File: config.mk
export PLATFORM = asap7
export DESIGN_NAME = stream_align2
export DESIGN_NICKNAME = d
export VERILOG_FILES = /design/src/rtl/align_lane_fifo.sv /design/src/rtl/stream_align2.sv
export SDC_FILE = /design/constraint.sdc
export NUM_CORES = 1
export LEC_CHECK = 0
export ABC_AREA = 1
export BUFFER_PORTS_ARGS = -buffer_cell BUFx2_ASAP7_75t_R
export CAP_MARGIN = 40
export CORE_ASPECT_RATIO = 0.5
export CORE_UTILIZATION = 30
export CORNER = BC
export DETAILED_ROUTE_END_ITERATION = 10
export PLACE_DENSITY_LB_ADDON = 0.15
export SYNTH_ARGS = -nofsm -noshare
export SYNTH_HDL_FRONTEND = slang
export SYNTH_SLANG_ARGS = --single-unit
File: constraint.sdc
# times in ps, capacitances in fF
create_clock -name clk -period 305 [get_ports clk]
set_input_delay 15.25 -clock clk [delete_from_list [all_inputs] [get_ports clk]]
set_output_delay 15.25 -clock clk [all_outputs]
set_load 10 [all_outputs]
File: src/rtl/align_lane_fifo.sv
// Per-lane word buffer for stream_align2: a register-array FIFO with a separate
// occupancy count, a sticky drop flag, and a combinational head.
module align_lane_fifo #(
  parameter int DW    = 8,
  parameter int DEPTH = 16
) (
  input  logic                     clk,
  input  logic                     rst,
  input  logic                     clr,
  input  logic                     push,
  input  logic [DW-1:0]            din,
  input  logic                     pop,
  output logic [DW-1:0]            head,
  output logic [$clog2(DEPTH):0]   lvl,
  output logic                     ovf
);
  localparam int AW = $clog2(DEPTH);
  localparam logic [AW:0] FULL_CNT = (AW+1)'(DEPTH);

  logic [DW-1:0] mem_q [DEPTH];
  logic [AW-1:0] wp_q, rp_q;
  logic [AW:0]   cnt_q;
  logic          ovf_q;

  logic full, wr_en, rd_en, drop;

  // A pop at full frees the head slot in the same cycle, so the push still lands.
  assign full  = (cnt_q == FULL_CNT);
  assign rd_en = pop & (cnt_q != '0) & ~clr;
  assign wr_en = push & (~full | rd_en) & ~clr;
  assign drop  = push & full & ~rd_en & ~clr;

  always_ff @(posedge clk or posedge rst) begin
    if (rst) begin
      wp_q  <= '0;
      rp_q  <= '0;
      cnt_q <= '0;
      ovf_q <= 1'b0;
    end else if (clr) begin
      wp_q  <= '0;
      rp_q  <= '0;
      cnt_q <= '0;
      ovf_q <= 1'b0;
    end else begin
      if (wr_en) wp_q <= wp_q + 1'b1;
      if (rd_en) rp_q <= rp_q + 1'b1;
      cnt_q <= cnt_q + {{AW{1'b0}}, wr_en} - {{AW{1'b0}}, rd_en};
      if (drop) ovf_q <= 1'b1;
    end
  end

  always_ff @(posedge clk) begin
    if (wr_en) mem_q[wp_q] <= din;
  end

  assign head = mem_q[rp_q];
  assign lvl  = cnt_q;
  assign ovf  = ovf_q;
endmodule

File: src/rtl/stream_align2.sv
// Two-lane skew absorber: buffers lane A and lane B words and emits them as
// registered pairs once both lanes have a word available.
module stream_align2 #(
  parameter int DW    = 8,
  parameter int DEPTH = 16
) (
  input  logic                     clk,
  input  logic                     rst,
  input  logic                     clr,
  input  logic                     a_vld,
  input  logic [DW-1:0]            a_dat,
  input  logic                     b_vld,
  input  logic [DW-1:0]            b_dat,
  output logic                     o_vld,
  output logic [DW-1:0]            o_a,
  output logic [DW-1:0]            o_b,
  output logic [$clog2(DEPTH):0]   lvl_a,
  output logic [$clog2(DEPTH):0]   lvl_b,
  output logic                     ovf_a,
  output logic                     ovf_b
);
  localparam int AW = $clog2(DEPTH);

  logic [DW-1:0] head_a, head_b;
  logic [AW:0]   lvl_a_w, lvl_b_w;
  logic          ne_a, ne_b, pop, emit, push_a, push_b;
  logic [DW-1:0] o_a_d, o_b_d;
  logic          o_vld_q;
  logic [DW-1:0] o_a_q, o_b_q;

  assign ne_a = (lvl_a_w != '0);
  assign ne_b = (lvl_b_w != '0);
  assign pop  = (ne_a | a_vld) & (ne_b | b_vld);
  assign emit = pop & ~clr;

  // An empty lane that pairs this cycle bypasses its word straight to the output.
  assign push_a = a_vld & (ne_a | ~pop);
  assign push_b = b_vld & (ne_b | ~pop);
  assign o_a_d  = ne_a ? head_a : a_dat;
  assign o_b_d  = ne_b ? head_b : b_dat;

  align_lane_fifo #(.DW(DW), .DEPTH(DEPTH)) u_lane_a (
    .clk(clk), .rst(rst), .clr(clr), .push(push_a), .din(a_dat),
    .pop(pop), .head(head_a), .lvl(lvl_a_w), .ovf(ovf_a)
  );

  align_lane_fifo #(.DW(DW), .DEPTH(DEPTH)) u_lane_b (
    .clk(clk), .rst(rst), .clr(clr), .push(push_b), .din(b_dat),
    .pop(pop), .head(head_b), .lvl(lvl_b_w), .ovf(ovf_b)
  );

  always_ff @(posedge clk or posedge rst) begin
    if (rst) begin
      o_vld_q <= 1'b0;
      o_a_q   <= '1;
      o_b_q   <= '1;
    end else begin
      o_vld_q <= emit;
      if (emit) begin
        o_a_q <= o_a_d;
        o_b_q <= o_b_d;
      end
    end
  end

  assign o_vld = o_vld_q;
  assign o_a   = o_a_q;
  assign o_b   = o_b_q;
  assign lvl_a = lvl_a_w;
  assign lvl_b = lvl_b_w;
endmodule

==> out/qor.yml <==
clk_latency_ps: 69
critPathCaptureType: "register"
die-width_um: 42.7
finalHoldViolations: 0
numCtsBuffers: 17
synth_comb_area_leader: "simple AND/OR/NAND/NOR gates"
critPathKind: "register to register"
syn_inst: 1889
crit_buf_inv: 1
portBuffers: 49
synth-simple-area-share_pct: 26.1
synth_cell_types: 45
ys_seq_elements: 301
grt_pass1_wl_mm: 8.78
final_nets: 2011
synth_compound_area_share_pct: 25.7
n_antenna_cell: 0
yosysTopAreaCell: "DFFHQNx1"
yosysMostFrequentCell: "INVx1"
fin_crit_ps: 294
slowest_stage: "DFFASRHQNx1"
fillers: 3862
worstMarginPinSlew_ps: 167
grt_start_max_net_pins: 36
fmaxAchievable_mhz: 3410
drive_gt1_share_pct: 21.5
place_congestion: 0.551
track_usage_pct: 7.46
path_clk_slew_ps: 15
hpwlAfterDp_mm: 4.02
critical_path.max_stage_delay_ps: 49
multi_input_area_um2: 130
fin_skew_ps: 7.01
tns_ps: 0
drtAntennaViolNets: 0
gr-total-overflow: 0
synth-seq-area-share_pct: 36.9
utilization_pct: 32.2
syn2layout_area_growth_pct: 6.64
num_vias: 16000
h-tree-depth: 1
holdPathStages: 4
crit_fanout: 4
ys.flop_type: "DFFHQNx1"
cpMostUsedCell: "NAND2x2"
vias_per_cell: 7.32
routedWlPerCell_um: 2.74
synth_area_per_cell_um2: 0.131
crit_chain: "NAND2x2 > NOR2x2 > NAND2x2 > OAI21x1 > NOR2x1 > NAND2x1 > NAND2x1 > NAND2x2 > FAx1 > INVx1 > NOR2x1 > AO32x1 > OR2x2 > AND3x1"
worst_setup_path_start_kind: "register"
synth-adder-area-share_pct: 0.164
floorplan.initialDensity_pct: 30.2
cp_data_arrival_time_ps: 345
synth_commonest_cells: "INVx1 (283), DFFHQNx1 (256), AO21x1 (209), NAND2x1 (192), OAI21x1 (187)"
grt_pass1_vias: 14100
hp-start: "b_dat[6]"
cap_viol_max_count: 0
post-route-drc-count: 0
drtPass1Iterations: 4
synth_area_leaders: "DFFHQNx1 (30%), NAND3x1 (9.5%), OAI21x1 (8.8%)"
required_ps: 357
rsz0062_at_grt: "true"
fp.coreArea_um2: 823
placed_cell_area_um2: 252
cts_root_buffer: "BUFx8"
wl_mm: 5.99
cts_buffer_depth: 3
drt_iter0_drc: 225
yosys.area.top_type_share_pct: 30.1
crit_family: "simple AND/OR/NAND/NOR gates"
p_leak_uw: 0.164
synthArstFlopShare_pct: 15.0
regArea_um2: 91.7
cts_tree: "built"
status: "finished clean"
r2r_slack_ps: 11
yosys_warnings: 1
hold_end: "u_lane_b.mem_q[0][6]"
timing.final.ws_setup_ps: 11.5
powerDensity_nw_per_um2: 23200
cts.sinks: 301
finalSetupViolCount: 0
r2r-start: "u_lane_a.lvl[3]"
post-place-ws_ps: 3.37
die_h_um: 22.3
mappedNetlistArea_um2: 248
post-route-period-util_pct: 96.2
maxSlewViolCount: 0
r2r_cells: 14
vdd_ir_drop_max_v: 0.00675
slew_headroom_pct: 47.8
hold_class: "input port to register"
postLayoutCellArea_um2: 265
r2r-end: "u_lane_b.lvl[4]"
io_pins: 50
synth_xor_xnor_area_share_pct: 0.452
die_area_um2: 954
rows: 75
==> timing repair <==
action / CTS / global route
hold endpoints to repair: 137 / 0
gates resized for setup: 0 / 4
setup endpoints to repair: 1 / 40
pin swaps: 0 / 7
setup buffers: 1 / 20
cloned: 0 / 0
hold buffers: 42 / 0
==> layer usage <==
metal  routed length [um]  up-vias  global-route usage [%]
M1                      -     6282                       -
M2                   2700     9187                    18.8
M3                   2940      448                    15.3
M4                    241       87                    1.17
M5                     98        0                   0.862
M6                      0        0                       0
M7                      0        -                       0
==> cell usage in the layout (no fill, tap or decap), types with 5 or more instances in the layout <==
cell / instances
INVx1: 284
DFFHQNx1: 256
AO21x1: 209
NAND2x1: 190
OAI21x1: 187
NAND3x1: 146
NOR2x1: 94
OA21x2: 92
BUFx2: 92
BUFx3: 78
NAND2x2: 68
DFFASRHQNx1: 45
TIEHIx1: 45
AO221x1: 27
BUFx16f: 16
AOI21x1: 15
AND2x2: 15
AND3x1: 15
AOI221x1: 14
OAI22x1: 14
OA211x2: 10
BUFx6f: 9
NOR2x2: 8
XOR2x2: 7
AO32x1: 6
AO22x1: 5
==> layout make-up <==
type / count / share of cell area (%)
well taps: 188 / 2.07
clock inverters: 7 / 0.215
flip-flops and latches: 301 / 34.6
multi-input cells: 1151 / 49.3
tie cells: 45 / 0.743
repair buffers: 180 / 5.82
clock buffers: 22 / 2.31
inverters: 292 / 4.97
==> worst max-delay path by stage <==
stage / startpoint / endpoint / slack [ps] / depth (start not counted)
after floorplan: u_lane_a.lvl[4] / u_lane_a.lvl[4] / -8 / 12
after global routing: u_lane_a.lvl[2] / u_lane_b.lvl[4] / -2 / 14
final: u_lane_a.lvl[3] / u_lane_b.lvl[4] / 11 / 14
after detailed placement: u_lane_a.lvl[0] / u_lane_b.lvl[4] / 3 / 14
after global placement: u_lane_a.lvl[0] / u_lane_b.lvl[4] / 4 / 14
after CTS: u_lane_a.lvl[1] / u_lane_b.lvl[4] / 0.6 / 14
==> power breakdown <==
group          total [uW]  internal [uW]  switching, uW  leakage (uW)
clock                1140            577            567       0.00647
sequential           2030           1880            152        0.0442
combinational        2980           1100           1880         0.114
total                6160           3560           2600         0.164
==> stage by stage <==
step                power [uW]  hold slack (ps)  instances
floorplan                 4560             30.7       1933
global placement          5000             27.7       2092
detailed placement        4990             27.8       2092
CTS                       6140           0.0959       2164
global route              6380             2.43       2186
finish                    6160             4.36       2186
==> worst register-to-register path: stages, from the launching register on <==
cell         delay [ps]
DFFASRHQNx1          49
NAND2x2              19
NOR2x2               17
NAND2x2              18
OAI21x1              16
NOR2x1               15
NAND2x1              15
NAND2x1              19
NAND2x2              10
FAx1                 17
INVx1                16
NOR2x1               12
AO32x1               23
OR2x2                16
AND3x1               16
==> kinds of logic (layout without fill, tap and decap cells) <==
kind of cell	count (synthesis)	in the layout
AO/OA/AOI/OAI	587	587
flip-flops	301	301
other	1	45
adder cells (fa/ha/maj)	2	2
buffers and inverters	436	501
XOR/XNOR	7	7
AND/OR/NAND/NOR	555	555
==> state kept, by name, indices dropped and copies added (netlist names) <==
signal,cells
u_lane_a.mem_q,128
u_lane_b.lvl,5
o_a,8
o_vld,1
u_lane_b.rp_q,4
u_lane_b.ovf,1
u_lane_a.lvl,5
u_lane_a.ovf,1
u_lane_b.mem_q,128
u_lane_a.wp_q,4
u_lane_b.wp_q,4
o_b,8
u_lane_a.rp_q,4
No activity file was read; power rests on OpenSTA's default activity.
